--- src/rtl/codec_intf.sv ---
// I2S master for the CS4272 codec: derives MCLK/SCLK/LRCLK from a free-running
// frame counter, deserializes SDout into sample pairs and serializes core samples onto SDin.
module codec_intf #(
  parameter int CNT_W  = 10,
  parameter int SMPL_W = 16
) (
  input  logic              clk,
  input  logic              rst,
  input  logic [SMPL_W-1:0] lft_out,
  input  logic [SMPL_W-1:0] rht_out,
  input  logic              SDout,
  output logic              MCLK,
  output logic              SCLK,
  output logic              LRCLK,
  output logic              SDin,
  output logic              RSTn,
  output logic [SMPL_W-1:0] lft_in,
  output logic [SMPL_W-1:0] rht_in,
  output logic              valid
);

  localparam int SLOT_W = CNT_W - 5;
  localparam int HALF   = 2 ** (CNT_W - 1);
  // Captures sit in slot 23 of each half, well clear of the data slots and frame edges.
  localparam logic [CNT_W-1:0] LFT_CAP = CNT_W'(23 * 16 + 15);
  localparam logic [CNT_W-1:0] RHT_CAP = CNT_W'(23 * 16 + 15 + HALF);

  logic [CNT_W-1:0]  cnt_q, cnt_d;
  logic              rstn_q, rstn_d;
  logic              valid_q, valid_d;
  logic [SMPL_W-1:0] rx_shft_q, rx_shft_d;
  logic [SMPL_W-1:0] lft_hold_q, lft_hold_d;
  logic [SMPL_W-1:0] lft_in_q, lft_in_d;
  logic [SMPL_W-1:0] rht_in_q, rht_in_d;
  logic [SMPL_W-1:0] tx_lft_buf_q, tx_lft_buf_d;
  logic [SMPL_W-1:0] tx_rht_buf_q, tx_rht_buf_d;
  logic [SMPL_W-1:0] tx_shft_q, tx_shft_d;

  logic [SLOT_W-1:0] slot;
  logic              rx_sample;
  logic              sclk_fall;
  logic              tx_load;

  always_comb begin
    slot      = cnt_q[CNT_W-2:4];
    rx_sample = (cnt_q[3:0] == 4'b0111) && (slot != '0) && (slot <= SLOT_W'(SMPL_W));
    sclk_fall = (cnt_q[3:0] == 4'b1111);
    tx_load   = (cnt_q[CNT_W-2:0] == (CNT_W-1)'(15));

    cnt_d        = cnt_q + CNT_W'(1);
    rstn_d       = rstn_q | (cnt_q == '1);
    valid_d      = rstn_q && (cnt_q == RHT_CAP);
    rx_shft_d    = rx_shft_q;
    lft_hold_d   = lft_hold_q;
    lft_in_d     = lft_in_q;
    rht_in_d     = rht_in_q;
    tx_lft_buf_d = tx_lft_buf_q;
    tx_rht_buf_d = tx_rht_buf_q;
    tx_shft_d    = tx_shft_q;

    if (rx_sample) begin
      rx_shft_d = {rx_shft_q[SMPL_W-2:0], SDout};
    end
    if (cnt_q == LFT_CAP) begin
      lft_hold_d = rx_shft_q;
    end
    if (cnt_q == RHT_CAP) begin
      lft_in_d = lft_hold_q;
      rht_in_d = rx_shft_q;
    end

    // Both buffers latch together so a mid-frame core update never splits a pair.
    if (cnt_q == '1) begin
      tx_lft_buf_d = lft_out;
      tx_rht_buf_d = rht_out;
    end
    if (tx_load) begin
      tx_shft_d = cnt_q[CNT_W-1] ? tx_rht_buf_q : tx_lft_buf_q;
    end else if (sclk_fall) begin
      tx_shft_d = {tx_shft_q[SMPL_W-2:0], 1'b0};
    end
  end

  always_ff @(posedge clk or posedge rst) begin
    if (rst) begin
      cnt_q        <= '0;
      rstn_q       <= 1'b0;
      valid_q      <= 1'b0;
      rx_shft_q    <= '0;
      lft_hold_q   <= '0;
      lft_in_q     <= '0;
      rht_in_q     <= '0;
      tx_lft_buf_q <= '0;
      tx_rht_buf_q <= '0;
      tx_shft_q    <= '0;
    end else begin
      cnt_q        <= cnt_d;
      rstn_q       <= rstn_d;
      valid_q      <= valid_d;
      rx_shft_q    <= rx_shft_d;
      lft_hold_q   <= lft_hold_d;
      lft_in_q     <= lft_in_d;
      rht_in_q     <= rht_in_d;
      tx_lft_buf_q <= tx_lft_buf_d;
      tx_rht_buf_q <= tx_rht_buf_d;
      tx_shft_q    <= tx_shft_d;
    end
  end

  assign MCLK   = cnt_q[1];
  assign SCLK   = cnt_q[3];
  assign LRCLK  = cnt_q[CNT_W-1];
  assign SDin   = tx_shft_q[SMPL_W-1];
  assign RSTn   = rstn_q;
  assign lft_in = lft_in_q;
  assign rht_in = rht_in_q;
  assign valid  = valid_q;

endmodule

--- config.mk ---
export PLATFORM = asap7
export DESIGN_NAME = codec_intf
export DESIGN_NICKNAME = d
export VERILOG_FILES = /design/src/rtl/codec_intf.sv
export SDC_FILE = /design/constraint.sdc
export NUM_CORES = 1
export LEC_CHECK = 0
export BUFFER_PORTS_ARGS = -buffer_cell BUFx2_ASAP7_75t_R
export CAP_MARGIN = 10
export CELL_PAD_IN_SITES_DETAIL_PLACEMENT = 2
export CELL_PAD_IN_SITES_GLOBAL_PLACEMENT = 2
export CORE_UTILIZATION = 30
export CORNER = TC
export CTS_CLUSTER_SIZE = 25
export DETAILED_ROUTE_END_ITERATION = 8
export PLACE_DENSITY_LB_ADDON = 0.08
export SYNTH_ARGS = -nofsm -noshare
export SYNTH_HDL_FRONTEND = slang
export SYNTH_SLANG_ARGS = --single-unit
--- constraint.sdc ---
# times in ps, capacitances in fF
create_clock -name clk -period 320 [get_ports clk]
set_input_delay 0 -clock clk [delete_from_list [all_inputs] [get_ports clk]]
set_output_delay 0 -clock clk [all_outputs]
set_load 10 [all_outputs]
==> run_summary.xml, run 1 <==
<?xml version="1.0" encoding="UTF-8"?>
<metrics>
  <group name="status">
    <metric name="outcome" unit="">finished, violations left</metric>
    <metric name="failed_checks" unit="">negative setup slack</metric>
  </group>
  <group name="placed_design">
    <metric name="post-dp-hpwl" unit="mm">1.26</metric>
    <metric name="pre_cts_slack" unit="ps">22.8</metric>
    <metric name="io_buffer_count" unit="">72</metric>
    <metric name="globalplace.congestion" unit="">0.533</metric>
    <metric name="place_area" unit="µm²">96.7</metric>
  </group>
  <group name="setup_path">
    <metric name="cp.required" unit="ps">385</metric>
    <metric name="startpoint_type" unit="">flop</metric>
    <metric name="critPathCaptureType" unit="">flop</metric>
    <metric name="worst-endpoint-arrival" unit="ps">386</metric>
    <metric name="timing.critical_path.cells" unit="">OR4x1 -&gt; OR5x1 -&gt; BUFx10 -&gt; NAND2x1 -&gt; OA21x2 -&gt; BUFx2</metric>
    <metric name="timing_worst_setup_path_type" unit="">flop to flop</metric>
    <metric name="critical_path.max_stage_delay" unit="ps">65</metric>
    <metric name="worst-path-max-fanout" unit="">46</metric>
    <metric name="timing.critical_path.slowest_stage_cell" unit="">DFFASRHQNx1_ASAP7_75t_R</metric>
  </group>
  <group name="synth">
    <metric name="yosys_warnings" unit="">1</metric>
    <metric name="async_flop_share" unit="">1.00</metric>
    <metric name="synthDistinctLibCells" unit="">25</metric>
    <metric name="post_synth_inst_count" unit="">505</metric>
    <metric name="synth.ff_latch_count" unit="">124</metric>
    <metric name="seq_area_frac_synth" unit="">0.564</metric>
    <metric name="yosys.area.top_type_share" unit="">0.564</metric>
    <metric name="syn-cell-area" unit="µm²">83.3</metric>
    <metric name="synth_top_area_cell" unit="">DFFASRHQNx1_ASAP7_75t_R</metric>
    <metric name="synth_top_cells_by_area" unit="">DFFASRHQNx1_ASAP7_75t_R (56%), AOI21x1_ASAP7_75t_R (8.7%), OA21x2_ASAP7_75t_R (8.1%), AND2x2_ASAP7_75t_R (5.3%), NAND2x1_ASAP7_75t_R (3.6%)</metric>
    <metric name="synth_area_per_cell" unit="µm²">0.165</metric>
    <metric name="dominantRegCellSynth" unit="">DFFASRHQNx1_ASAP7_75t_R</metric>
  </group>
  <group name="sta">
    <metric name="finalCriticalPeriod" unit="ps">321</metric>
    <metric name="final_critical_path_share_of_the_clock_period" unit="">1.00</metric>
    <metric name="hold_viol" unit="">0</metric>
    <metric name="setup_viol_count_final" unit="">2</metric>
    <metric name="clock_skew" unit="ps">5.95</metric>
    <metric name="fin_tns_setup" unit="ps">-1.67</metric>
    <metric name="minimum_setup_slack_in_the_final_design" unit="ps">-1.07</metric>
    <metric name="clock.fmax" unit="MHz">3110</metric>
    <metric name="worst_slew_margin_rel" unit="">0.380</metric>
    <metric name="slew_at_the_pin_closest_to_its_max_slew_limit" unit="ps">199</metric>
    <metric name="final-max-slew-violation-count" unit="">0</metric>
  </group>
  <group name="power_and_ir_drop">
    <metric name="seq_power_share" unit="">0.309</metric>
    <metric name="power.static_leakage" unit="nW">92.5</metric>
    <metric name="power.switching_fraction" unit="">0.275</metric>
    <metric name="p_int" unit="W">0.000594</metric>
    <metric name="power.net_switching" unit="W">0.000226</metric>
    <metric name="total_power" unit="W">0.000820</metric>
    <metric name="combinationalPowerShare" unit="">0.064</metric>
    <metric name="clockPowerShare" unit="">0.628</metric>
    <metric name="powerDensity" unit="mW/mm²">7300</metric>
    <metric name="vdd_ir_drop_max" unit="mV">3.30</metric>
  </group>
  <group name="route">
    <metric name="avgRoutedWirePerCell" unit="µm">2.05</metric>
    <metric name="routed_wirelength" unit="mm">2.00</metric>
    <metric name="route.antenna.remaining_nets" unit="">0</metric>
    <metric name="route.detailed.vias_per_inst" unit="">5.91</metric>
    <metric name="drt_pass1_iterations" unit="">3</metric>
    <metric name="dr.first_iter.drc_count" unit="">92</metric>
    <metric name="routed-via-count" unit="">5771</metric>
    <metric name="drc" unit="">0</metric>
  </group>
  <group name="cells_and_area">
    <metric name="synthToLayoutAreaGrowth" unit="%">34.8</metric>
    <metric name="n_antenna_cell" unit="">0</metric>
    <metric name="drive_above_1_share" unit="">0.458</metric>
    <metric name="finish.instance_area" unit="µm²">112</metric>
    <metric name="design.final.nets" unit="">878</metric>
  </group>
  <group name="global_route">
    <metric name="grt_max_degree" unit="">47</metric>
    <metric name="via_count_of_the_first_global_routing_pass" unit="">6126</metric>
    <metric name="grt_pass1_wl" unit="mm">3.20</metric>
    <metric name="globalRoute.totalOverflow" unit="">0</metric>
    <metric name="track_usage" unit="">0.0731</metric>
  </group>
  <group name="floorplanning">
    <metric name="row_count" unit="">61</metric>
    <metric name="coreArea" unit="µm²">274</metric>
    <metric name="die_height" unit="µm">18.7</metric>
    <metric name="die_area" unit="µm²">348</metric>
    <metric name="start_util" unit="">0.304</metric>
    <metric name="io_pins" unit="">73</metric>
    <metric name="die_w" unit="µm">18.7</metric>
  </group>
  <group name="flow_run">
    <metric name="max_cap_viol_count" unit="">0</metric>
  </group>
  <group name="clock_network">
    <metric name="cts_root_buffer" unit="">BUFx4_ASAP7_75t_R</metric>
    <metric name="ctsLongestPathBuffers" unit="">2</metric>
    <metric name="cts.clk_slew.worst_paths" unit="ps">14</metric>
    <metric name="cts.htree.levels" unit="">4</metric>
    <metric name="sink_count_of_the_clock_tree" unit="">124</metric>
    <metric name="tritoncts_clock_tree" unit="">built</metric>
    <metric name="number_of_buffers_created_by_cts" unit="">17</metric>
    <metric name="clock_latency" unit="ps">85</metric>
  </group>
  <group name="min_path">
    <metric name="timing.hold.worst.class" unit="">input pin to async pin</metric>
  </group>
</metrics>
==> final timing paths <==
kind                                                 from  depth (start not counted)                           to  slack, ps
max in group asynchronous                             rst                          6       lft_in[13]$_DFFE_PP0P_        226
worst min-delay path                                  rst                          6        lft_in[7]$_DFFE_PP0P_          3
worst max register to register         cnt_q[2]$_DFF_PP0_                          6  tx_rht_buf_q[5]$_DFFE_PP0P_         -1
min in group clk                               lft_out[6]                          6  tx_lft_buf_q[6]$_DFFE_PP0P_          6
worst min register to register  lft_hold_q[6]$_DFFE_PP0P_                          1        lft_in[6]$_DFFE_PP0P_         53
worst max-delay path                   cnt_q[2]$_DFF_PP0_                          6  tx_rht_buf_q[5]$_DFFE_PP0P_         -1
==> power by group through the flow <==
stage	sequential, W	clock, W	combinational, W
global route	0.000253	0.000538	0.0000558
floorplan	0.000259	0	0.0000181
global placement	0.000259	0	0.0000296
finish	0.000253	0.000515	0.0000522
detailed placement	0.000259	0	0.0000297
CTS	0.000253	0.000524	0.0000510
==> logic make-up (layout without fill, tap and decap cells) <==
group	count (synthesis)	after routing	synth area share
DFF	124	124	0.564
AOI/OAI and AO/OA	163	163	0.222
and+or+nand+nor	135	135	0.144
buffers and inverters	75	302	0.0558
other	1	124	0.000525
xor gates and xnor gates	7	7	0.0135
==> worst max-delay path: cells and delay by family (launching register included) <==
family	cells	cell delay (ps)
buffers and inverters	2	53
DFF	1	65
and+or+nand+nor	3	137
AOI/OAI and AO/OA	1	25
==> cell usage after synthesis, types with 6 or more instances <==
cell / instances
NAND2x1_ASAP7_75t_R: 34
OA21x2_ASAP7_75t_R: 66
AND3x1_ASAP7_75t_R: 30
OR3x1_ASAP7_75t_R: 6
AOI211x1_ASAP7_75t_R: 15
AND2x2_ASAP7_75t_R: 50
INVx1_ASAP7_75t_R: 41
BUFx2_ASAP7_75t_R: 20
BUFx3_ASAP7_75t_R: 9
DFFASRHQNx1_ASAP7_75t_R: 124
AO21x1_ASAP7_75t_R: 16
AOI21x1_ASAP7_75t_R: 62
==> sequential cells by signal, indices dropped and copies added (netlist names) <==
register      flops
rx_shft_q        16
rht_in           16
tx_rht_buf_q     16
valid             1
lft_in           16
RSTn              1
tx_lft_buf_q     16
tx_shft_q        16
lft_hold_q       16
cnt_q            10
==> placed cells by master, fill, tap and decap left out <==
cell type | netlist | routed
BUFx6f_ASAP7_75t_R | 3 | 5
OR5x1_ASAP7_75t_R | 2 | 2
BUFx10_ASAP7_75t_R | 0 | 23
INVx5_ASAP7_75t_R | 0 | 2
BUFx4_ASAP7_75t_R | 0 | 1
OAI21x1_ASAP7_75t_R | 4 | 4
AOI211x1_ASAP7_75t_R | 15 | 15
NOR2x1_ASAP7_75t_R | 3 | 3
AND4x1_ASAP7_75t_R | 1 | 1
NAND2x1_ASAP7_75t_R | 34 | 34
XOR2x2_ASAP7_75t_R | 2 | 2
OR2x2_ASAP7_75t_R | 5 | 5
AOI21x1_ASAP7_75t_R | 62 | 62
DFFASRHQNx1_ASAP7_75t_R | 124 | 124
OR3x1_ASAP7_75t_R | 6 | 6
AO21x1_ASAP7_75t_R | 16 | 16
NOR2x2_ASAP7_75t_R | 2 | 2
BUFx8_ASAP7_75t_R | 0 | 1
XNOR2x2_ASAP7_75t_R | 5 | 5
INVx3_ASAP7_75t_R | 0 | 2
OR4x1_ASAP7_75t_R | 2 | 2
INVx1_ASAP7_75t_R | 41 | 40
AND3x1_ASAP7_75t_R | 30 | 30
INVx2_ASAP7_75t_R | 1 | 1
OA21x2_ASAP7_75t_R | 66 | 66
TIEHIx1_ASAP7_75t_R | 1 | 124
BUFx3_ASAP7_75t_R | 9 | 16
AND2x2_ASAP7_75t_R | 50 | 50
BUFx2_ASAP7_75t_R | 20 | 208
INVx4_ASAP7_75t_R | 0 | 3
==> per-stage QoR <==
stage	utilization	cells	hold WS [ps]
2_1_floorplan	-	628	10.7
3_3_place_gp	0.353	808	27.2
3_5_place_dp	0.353	808	27.5
4_1_cts	0.409	974	2.16
5_1_grt	0.410	977	1.74
6_report	0.410	977	3.18
==> timing repair <==
action,in CTS,in global routing
hold buffers,135,0
endpoints found under the hold margin,74,0
gates resized for setup,0,2
setup buffers,0,3
endpoints found under the setup margin,0,23
==> layer usage <==
| layer | wire length (µm) | part of all wire | track usage | up-vias |
|---|---|---|---|---|
| M1 | - | - | - | 2227 |
| M2 | 776 | 0.39 | 0.150 | 3349 |
| M3 | 1090 | 0.55 | 0.165 | 153 |
| M4 | 81 | 0.041 | 0.0195 | 42 |
| M5 | 51 | 0.026 | 0.0210 | 0 |
| M6 | 0 | 0 | 0 | 0 |
| M7 | 0 | 0 | 0 | - |
==> layout make-up <==
class                           count  area [µm²]
Tie cell                          124        5.42
Clock inverter                      6       0.539
Multi-Input combinational cell    305        31.6
Fill cell                        1656         162
Tap cell                          122        3.56
Clock buffer                       25        4.84
Inverter                           42        1.88
Sequential cell                   124        47.0
Timing Repair Buffer              229        17.4
Power figures use the tool's default switching activity.
==> run 2, diff against run 1 <==
--- a/config.mk
+++ b/config.mk
@@ -5,6 +5,7 @@
 export SDC_FILE = /design/constraint.sdc
 export NUM_CORES = 1
 export LEC_CHECK = 0
+export ABC_AREA = 1
 export BUFFER_PORTS_ARGS = -buffer_cell BUFx2_ASAP7_75t_R
 export CAP_MARGIN = 10
 export CELL_PAD_IN_SITES_DETAIL_PLACEMENT = 2
==> run 2 against run 1 <==
Compared with the run above: the run now ends clean; sequential share of layout area decreased by 6.7 points; design area rose by 19%; sequential cell count stayed put; clock skew down 0.71 ps; critical path depth up 2; first-iteration DRC count down 1.1%; final cell count rose by 23%; count of clock-buffer cells in the layout increased by 4; area after synthesis rose by 24%; via count up 24%; setup slack gained 14 ps; highest routed layer unchanged.
==> run_summary.xml, run 2 <==
<?xml version="1.0" encoding="UTF-8"?>
<metrics>
  <group name="synth">
    <metric name="yosys_warnings" unit="">1</metric>
    <metric name="synth_top_cells_by_area" unit="">DFFASRHQNx1_ASAP7_75t_R (46%), NAND3x1_ASAP7_75t_R (13%), NAND2x1_ASAP7_75t_R (12%), OAI21x1_ASAP7_75t_R (10%), INVx1_ASAP7_75t_R (5.1%)</metric>
    <metric name="synth.most_common_cell" unit="">NAND2x1_ASAP7_75t_R</metric>
    <metric name="synth_area_per_cell" unit="µm²">0.145</metric>
    <metric name="post_synth_inst_count" unit="">712</metric>
    <metric name="synth_top_area_cell" unit="">DFFASRHQNx1_ASAP7_75t_R</metric>
    <metric name="synth.ff_latch_count" unit="">124</metric>
    <metric name="syn-cell-area" unit="µm²">103</metric>
    <metric name="async_flop_share" unit="">1.00</metric>
    <metric name="dominantRegCellSynth" unit="">DFFASRHQNx1_ASAP7_75t_R</metric>
    <metric name="synthDistinctLibCells" unit="">24</metric>
    <metric name="synth_top_cells_by_count" unit="">NAND2x1_ASAP7_75t_R (143), DFFASRHQNx1_ASAP7_75t_R (124), INVx1_ASAP7_75t_R (119), OAI21x1_ASAP7_75t_R (90), NAND3x1_ASAP7_75t_R (81)</metric>
    <metric name="seq_area_frac_synth" unit="">0.457</metric>
    <metric name="yosys.area.top_type_share" unit="">0.457</metric>
  </group>
  <group name="route">
    <metric name="route.m4.wl" unit="µm">88</metric>
    <metric name="drc" unit="">0</metric>
    <metric name="routed_wirelength" unit="mm">2.50</metric>
    <metric name="route.layer.m2.wl" unit="µm">940</metric>
    <metric name="drt_pass1_iterations" unit="">4</metric>
    <metric name="routed-via-count" unit="">7156</metric>
    <metric name="route.antenna.remaining_nets" unit="">0</metric>
    <metric name="dr.first_iter.drc_count" unit="">91</metric>
    <metric name="route.detailed.vias_per_inst" unit="">5.94</metric>
    <metric name="avgRoutedWirePerCell" unit="µm">2.07</metric>
    <metric name="m3_length" unit="mm">1.38</metric>
  </group>
  <group name="sta">
    <metric name="worst_slew_margin_rel" unit="">0.551</metric>
    <metric name="hold_viol" unit="">0</metric>
    <metric name="slew_at_the_pin_closest_to_its_max_slew_limit" unit="ps">144</metric>
    <metric name="final_critical_path_share_of_the_clock_period" unit="">0.960</metric>
    <metric name="clock.fmax" unit="MHz">3260</metric>
    <metric name="finalCriticalPeriod" unit="ps">307</metric>
    <metric name="minimum_setup_slack_in_the_final_design" unit="ps">12.8</metric>
    <metric name="clock_skew" unit="ps">5.24</metric>
    <metric name="final-max-slew-violation-count" unit="">0</metric>
    <metric name="grt_setup_unrepaired" unit="">no</metric>
    <metric name="fin_tns_setup" unit="ps">0</metric>
    <metric name="setup_viol_count_final" unit="">0</metric>
  </group>
  <group name="global_route">
    <metric name="via_count_of_the_first_global_routing_pass" unit="">7529</metric>
    <metric name="globalRoute.totalOverflow" unit="">0</metric>
    <metric name="grt_pass1_wl" unit="mm">3.97</metric>
    <metric name="grt_max_degree" unit="">67</metric>
    <metric name="track_usage" unit="">0.0747</metric>
  </group>
  <group name="setup_path">
    <metric name="timing_worst_setup_path_type" unit="">flop to flop</metric>
    <metric name="reg2reg_to" unit="">tx_lft_buf_q[9]$_DFFE_PP0P_</metric>
    <metric name="critPathCaptureType" unit="">flop</metric>
    <metric name="worst-path-max-fanout" unit="">31</metric>
    <metric name="setup.worst_path.end" unit="">tx_lft_buf_q[9]$_DFFE_PP0P_</metric>
    <metric name="worst-r2r-setup-slack" unit="ps">13</metric>
    <metric name="worst-endpoint-arrival" unit="ps">371</metric>
    <metric name="startpoint_type" unit="">flop</metric>
    <metric name="timing.reg2reg.worst_path_depth" unit="">8</metric>
    <metric name="timing.rr.start" unit="">cnt_q[3]$_DFF_PP0_</metric>
    <metric name="worst_setup_path_startpoint" unit="">cnt_q[3]$_DFF_PP0_</metric>
    <metric name="cp.required" unit="ps">384</metric>
  </group>
  <group name="cells_and_area">
    <metric name="synthToLayoutAreaGrowth" unit="%">29.9</metric>
    <metric name="instances_no_fill" unit="">1205</metric>
    <metric name="mostFrequentLayoutCells" unit="">BUFx2_ASAP7_75t_R (213), NAND2x1_ASAP7_75t_R (143), DFFASRHQNx1_ASAP7_75t_R (124), TIEHIx1_ASAP7_75t_R (124), INVx1_ASAP7_75t_R (117)</metric>
    <metric name="drive_above_1_share" unit="">0.285</metric>
    <metric name="layout.cells.most_common" unit="">BUFx2_ASAP7_75t_R</metric>
    <metric name="design.final.nets" unit="">1091</metric>
    <metric name="filler_cell_count" unit="">2096</metric>
    <metric name="finish.instance_area" unit="µm²">134</metric>
    <metric name="n_antenna_cell" unit="">0</metric>
  </group>
  <group name="clock_network">
    <metric name="cts.htree.levels" unit="">4</metric>
    <metric name="cts.clk_slew.worst_paths" unit="ps">14</metric>
    <metric name="sink_count_of_the_clock_tree" unit="">124</metric>
    <metric name="clock_latency" unit="ps">85</metric>
    <metric name="ctsLongestPathBuffers" unit="">2</metric>
    <metric name="number_of_buffers_created_by_cts" unit="">17</metric>
    <metric name="cts_root_buffer" unit="">BUFx4_ASAP7_75t_R</metric>
    <metric name="tritoncts_clock_tree" unit="">built</metric>
  </group>
  <group name="placed_design">
    <metric name="io_buffer_count" unit="">72</metric>
    <metric name="place_area" unit="µm²">117</metric>
    <metric name="globalplace.congestion" unit="">0.536</metric>
    <metric name="post-dp-hpwl" unit="mm">1.65</metric>
    <metric name="placed_cells" unit="">1019</metric>
    <metric name="pre_cts_slack" unit="ps">7.15</metric>
  </group>
  <group name="floorplanning">
    <metric name="die_area" unit="µm²">421</metric>
    <metric name="row_count" unit="">68</metric>
    <metric name="die_w" unit="µm">20.5</metric>
    <metric name="start_util" unit="">0.303</metric>
    <metric name="io_pins" unit="">73</metric>
    <metric name="coreArea" unit="µm²">339</metric>
    <metric name="die_height" unit="µm">20.5</metric>
  </group>
  <group name="min_path">
    <metric name="worst_hold_path_cells" unit="">7</metric>
    <metric name="timing.hold.worst.class" unit="">input pin to flop</metric>
    <metric name="hold_start" unit="">lft_out[7]</metric>
  </group>
  <group name="power_and_ir_drop">
    <metric name="powerDensity" unit="mW/mm²">6520</metric>
    <metric name="power.static_leakage" unit="nW">109</metric>
    <metric name="vdd_ir_drop_max" unit="mV">2.78</metric>
    <metric name="total_power" unit="W">0.000872</metric>
  </group>
  <group name="flow_run">
    <metric name="max_cap_viol_count" unit="">0</metric>
  </group>
  <group name="status">
    <metric name="outcome" unit="">complete, no violations</metric>
  </group>
</metrics>
## run 2: cell types whose count changed after synthesis, moves of 15 or more
cell,before,now
AO21x1_ASAP7_75t_R,16,35
BUFx2_ASAP7_75t_R,20,35
NOR2x1_ASAP7_75t_R,3,30
INVx1_ASAP7_75t_R,41,119
AOI211x1_ASAP7_75t_R,15,0
OA21x2_ASAP7_75t_R,66,1
NAND3x1_ASAP7_75t_R,0,81
AND3x1_ASAP7_75t_R,30,1
AOI21x1_ASAP7_75t_R,62,16
NAND2x1_ASAP7_75t_R,34,143
OAI21x1_ASAP7_75t_R,4,90
AND2x2_ASAP7_75t_R,50,8
## run 2: worst min path at each step
stage,to
2_1_floorplan,rx_shft_q[0]$_DFFE_PP0P_
4_1_cts,tx_rht_buf_q[8]$_DFFE_PP0P_
3_3_place_gp,rx_shft_q[0]$_DFFE_PP0P_
6_report,tx_lft_buf_q[7]$_DFFE_PP0P_
3_5_place_dp,rx_shft_q[0]$_DFFE_PP0P_
5_1_grt,tx_lft_buf_q[1]$_DFFE_PP0P_
## run 2: layout make-up
cell class,count,area [µm²],area share
Sequential cell,124,47.0,0.352
Multi-Input combinational cell,421,47.0,0.351
Timing Repair Buffer,247,19.5,0.146
Tie cell,124,5.42,0.0406
Inverter,121,5.39,0.0404
Clock buffer,29,5.18,0.0387
Tap cell,136,3.97,0.0297
Clock inverter,3,0.219,0.00164
## run 2: critical path, cell delays in order, from the launching register on
cell	delay, ps
DFFASRHQNx1_ASAP7_75t_R	68
NOR2x2_ASAP7_75t_R	29
NAND2x2_ASAP7_75t_R	34
NOR2x2_ASAP7_75t_R	30
NAND2x2_ASAP7_75t_R	24
BUFx10_ASAP7_75t_R	38
OAI21x1_ASAP7_75t_R	17
NAND2x1_ASAP7_75t_R	16
BUFx2_ASAP7_75t_R	19
## run 2: where the power goes
part / total, W / internal (W) / switching, W
Sequential: 0.000308 / 0.000308 / 0.000000105
Clock: 0.000516 / 0.000327 / 0.000189
Combinational: 0.0000479 / 0.0000184 / 0.0000293
## run 2: logic make-up (layout without fill, tap and decap cells)
family,count (synthesis),in the layout,synth area share
buffers and inverters,166,400,0.0864
AO/OA/AOI/OAI,143,143,0.152
XOR/XNOR,5,5,0.00779
AND/OR/NAND/NOR,273,273,0.296
other,1,124,0.000425
flip-flops,124,124,0.457
## run 2: stage by stage
| stage | util | hold WS [ps] |
|---|---|---|
| 2_1_floorplan | - | 7.83 |
| 3_3_place_gp | 0.344 | 27.3 |
| 3_5_place_dp | 0.344 | 26.9 |
| 4_1_cts | 0.390 | 0.281 |
| 5_1_grt | 0.394 | 0.587 |
| 6_report | 0.394 | 5.57 |
## run 2: what timing repair did
item / in CTS / in global routing
endpoints found under the hold margin: 91 / 0
setup buffers: 0 / 16
hold buffers: 138 / 0
endpoints found under the setup margin: 0 / 54
## run 2: per-layer routing
layer,up-vias,part of all wire,track usage
M7,-,0,0
M6,0,0,0
M5,0,0.035,0.0248
M4,88,0.035,0.0188
M3,186,0.55,0.168
M2,4109,0.38,0.150
M1,2773,-,-
==> run 3, diff against run 2 <==
--- a/config.mk
+++ b/config.mk
@@ -12,6 +12,7 @@
 export CELL_PAD_IN_SITES_GLOBAL_PLACEMENT = 2
 export CORE_UTILIZATION = 30
 export CORNER = TC
+export CTS_BUF_LIST = BUFx2_ASAP7_75t_R BUFx4_ASAP7_75t_R BUFx8_ASAP7_75t_R
 export CTS_CLUSTER_SIZE = 25
 export DETAILED_ROUTE_END_ITERATION = 8
 export PLACE_DENSITY_LB_ADDON = 0.08
==> run 3 against run 2 <==
Compared with the run above: die area unchanged; global-route usage hardly changed; wire length is essentially flat; worst hold slack worse by 0.94 ps; core utilization decreased by 0.50 points; sequential share of layout area grew 0.45 points; first-iteration DRC count up 3.3%; final cell count fell by 0.66%; largest cell class is now multi-input combinational cells; setup slack worse by 1.1 ps; critical endpoint is now tx_lft_buf_q[4]$_DFFE_PP0P_; combinational power about the same; clock power is 20% lower.
==> run_summary.xml, run 3 (same netlist as run 2, synthesis figures left out) <==
<?xml version="1.0" encoding="UTF-8"?>
<metrics>
  <group name="power_and_ir_drop">
    <metric name="power.static_leakage" unit="nW">105</metric>
    <metric name="vdd_ir_drop_max" unit="mV">2.65</metric>
    <metric name="power.net_switching" unit="W">0.000209</metric>
    <metric name="combinationalPowerShare" unit="">0.062</metric>
    <metric name="power.switching_fraction" unit="">0.272</metric>
    <metric name="clockPowerShare" unit="">0.538</metric>
    <metric name="total_power" unit="W">0.000769</metric>
    <metric name="powerDensity" unit="mW/mm²">5830</metric>
    <metric name="seq_power_share" unit="">0.400</metric>
    <metric name="p_int" unit="W">0.000559</metric>
  </group>
  <group name="flow_run">
    <metric name="max_cap_viol_count" unit="">0</metric>
  </group>
  <group name="floorplanning">
    <metric name="die_w" unit="µm">20.5</metric>
    <metric name="die_height" unit="µm">20.5</metric>
    <metric name="start_util" unit="">0.303</metric>
    <metric name="io_pins" unit="">73</metric>
    <metric name="coreArea" unit="µm²">339</metric>
    <metric name="die_area" unit="µm²">421</metric>
    <metric name="row_count" unit="">68</metric>
  </group>
  <group name="cells_and_area">
    <metric name="design.final.nets" unit="">1083</metric>
    <metric name="synthToLayoutAreaGrowth" unit="%">28.2</metric>
    <metric name="n_antenna_cell" unit="">0</metric>
    <metric name="filler_cell_count" unit="">2081</metric>
    <metric name="mostFrequentLayoutCells" unit="">BUFx2_ASAP7_75t_R (211), NAND2x1_ASAP7_75t_R (143), DFFASRHQNx1_ASAP7_75t_R (124), TIEHIx1_ASAP7_75t_R (124), INVx1_ASAP7_75t_R (117)</metric>
    <metric name="layout.cells.most_common" unit="">BUFx2_ASAP7_75t_R</metric>
    <metric name="drive_above_1_share" unit="">0.281</metric>
    <metric name="finish.utilization" unit="">0.389</metric>
  </group>
  <group name="sta">
    <metric name="clock.fmax" unit="MHz">3240</metric>
    <metric name="minimum_setup_slack_in_the_final_design" unit="ps">11.7</metric>
    <metric name="slew_at_the_pin_closest_to_its_max_slew_limit" unit="ps">185</metric>
    <metric name="worst_slew_margin_rel" unit="">0.423</metric>
    <metric name="final_critical_path_share_of_the_clock_period" unit="">0.963</metric>
    <metric name="hold_viol" unit="">0</metric>
    <metric name="finalCriticalPeriod" unit="ps">308</metric>
    <metric name="setup_viol_count_final" unit="">0</metric>
    <metric name="final-max-slew-violation-count" unit="">0</metric>
    <metric name="clock_skew" unit="ps">4.62</metric>
    <metric name="grt_setup_unrepaired" unit="">yes</metric>
  </group>
  <group name="placed_design">
    <metric name="io_buffer_count" unit="">72</metric>
    <metric name="pre_cts_slack" unit="ps">7.15</metric>
    <metric name="globalplace.congestion" unit="">0.536</metric>
    <metric name="post-dp-hpwl" unit="mm">1.65</metric>
  </group>
  <group name="clock_network">
    <metric name="tritoncts_clock_tree" unit="">built</metric>
    <metric name="cts_root_buffer" unit="">BUFx4_ASAP7_75t_R</metric>
    <metric name="cts.htree.levels" unit="">4</metric>
    <metric name="sink_count_of_the_clock_tree" unit="">124</metric>
    <metric name="cts.clk_slew.worst_paths" unit="ps">16</metric>
    <metric name="clock_latency" unit="ps">79</metric>
    <metric name="number_of_buffers_created_by_cts" unit="">17</metric>
    <metric name="ctsLongestPathBuffers" unit="">2</metric>
  </group>
  <group name="setup_path">
    <metric name="critPathCaptureType" unit="">flop</metric>
    <metric name="worst-r2r-setup-slack" unit="ps">12</metric>
    <metric name="critical_path.max_stage_delay" unit="ps">68</metric>
    <metric name="worst-endpoint-arrival" unit="ps">381</metric>
    <metric name="timing_worst_setup_path_type" unit="">flop to flop</metric>
    <metric name="timing.critical_path.mode_cell" unit="">BUFx2_ASAP7_75t_R</metric>
    <metric name="worst-path-max-fanout" unit="">33</metric>
    <metric name="cp.required" unit="ps">393</metric>
    <metric name="startpoint_type" unit="">flop</metric>
    <metric name="timing.critical_path.cells" unit="">NOR2x1 -&gt; NAND2x2 -&gt; NOR3x2 -&gt; BUFx10 -&gt; NAND3x1 -&gt; BUFx2 -&gt; NAND2x1 -&gt; BUFx2</metric>
    <metric name="timing.critical_path.slowest_stage_cell" unit="">DFFASRHQNx1_ASAP7_75t_R</metric>
    <metric name="reg2reg_to" unit="">tx_lft_buf_q[4]$_DFFE_PP0P_</metric>
    <metric name="timing.reg2reg.worst_path_depth" unit="">8</metric>
    <metric name="timing.rr.start" unit="">cnt_q[0]$_DFF_PP0_</metric>
  </group>
  <group name="route">
    <metric name="drt_pass1_iterations" unit="">4</metric>
    <metric name="routed_wirelength" unit="mm">2.50</metric>
    <metric name="drc" unit="">0</metric>
    <metric name="avgRoutedWirePerCell" unit="µm">2.09</metric>
    <metric name="route.detailed.vias_per_inst" unit="">5.95</metric>
    <metric name="dr.first_iter.drc_count" unit="">94</metric>
    <metric name="routed-via-count" unit="">7128</metric>
    <metric name="route.antenna.remaining_nets" unit="">0</metric>
  </group>
  <group name="global_route">
    <metric name="via_count_of_the_first_global_routing_pass" unit="">7476</metric>
    <metric name="track_usage" unit="">0.0745</metric>
    <metric name="grt_pass1_wl" unit="mm">3.96</metric>
    <metric name="grt_max_degree" unit="">67</metric>
    <metric name="globalRoute.totalOverflow" unit="">0</metric>
  </group>
  <group name="min_path">
    <metric name="timing.hold.worst.class" unit="">input pin to async pin</metric>
  </group>
  <group name="status">
    <metric name="outcome" unit="">complete, no violations</metric>
  </group>
</metrics>
-- run 3: layout make-up --
cell class                 instances  area (µm²)  share of cell area
clock buffer                      25        3.89              0.0295
clock inverter                     7       0.452             0.00343
inverter                         121        5.39              0.0409
multi-input combinational        421        47.1               0.357
sequential                       124        47.0               0.356
tap                              136        3.97              0.0301
tie                              124        5.42              0.0411
timing repair buffer             239        18.7               0.142
-- run 3: timing repair --
action                                  4_1_cts  5_1_grt
endpoints found under the setup margin        0       52
endpoints found under the hold margin        91        0
hold buffers                                136        0
setup buffers                                 0       10
-- run 3: per-layer routing --
metal | part of all wire | wire (µm) | track usage
M6 | 0 | 0 | 0
M5 | 0.028 | 69 | 0.0219
M3 | 0.56 | 1400 | 0.170
M7 | 0 | 0 | 0
M4 | 0.034 | 85 | 0.0183
M2 | 0.38 | 939 | 0.149
-- run 3: worst max path at each step --
stage,from,endpoint,cells past startpoint
3_5_place_dp,cnt_q[3]$_DFF_PP0_,lft_hold_q[13]$_DFFE_PP0P_,7
6_report,cnt_q[0]$_DFF_PP0_,tx_lft_buf_q[4]$_DFFE_PP0P_,8
3_3_place_gp,cnt_q[3]$_DFF_PP0_,lft_hold_q[13]$_DFFE_PP0P_,7
4_1_cts,cnt_q[8]$_DFF_PP0_,tx_rht_buf_q[5]$_DFFE_PP0P_,6
5_1_grt,cnt_q[1]$_DFF_PP0_,rx_shft_q[1]$_DFFE_PP0P_,7
2_1_floorplan,cnt_q[3]$_DFF_PP0_,rht_in[0]$_DFFE_PP0P_,8
-- run 3: power groups by stage --
stage               Sequential, W  Combinational [W]  Clock (W)
floorplan                0.000316          0.0000186          0
global placement         0.000316          0.0000314          0
detailed placement       0.000316          0.0000315          0
CTS                      0.000308          0.0000468   0.000423
global route             0.000307          0.0000512   0.000440
finish                   0.000308          0.0000477   0.000413
-- run 3: critical path, delay by kind of cell, from the launching register on --
family | cells | cell delay (ps)
AND/OR/NAND/NOR | 5 | 121
buffers and inverters | 3 | 82
flip-flops | 1 | 68
-- run 3: metrics by stage --
| stage | area, µm² | std cells | setup TNS, ps | hold slack [ps] |
|---|---|---|---|---|
| floorplan | 108 | 835 | 0 | 7.83 |
| global placement | 117 | 1019 | 0 | 27.3 |
| detailed placement | 117 | 1019 | 0 | 26.9 |
| CTS | 131 | 1187 | 0 | 3.58 |
| global route | 132 | 1197 | -2.21 | 3.67 |
| finish | 132 | 1197 | 0 | 4.63 |
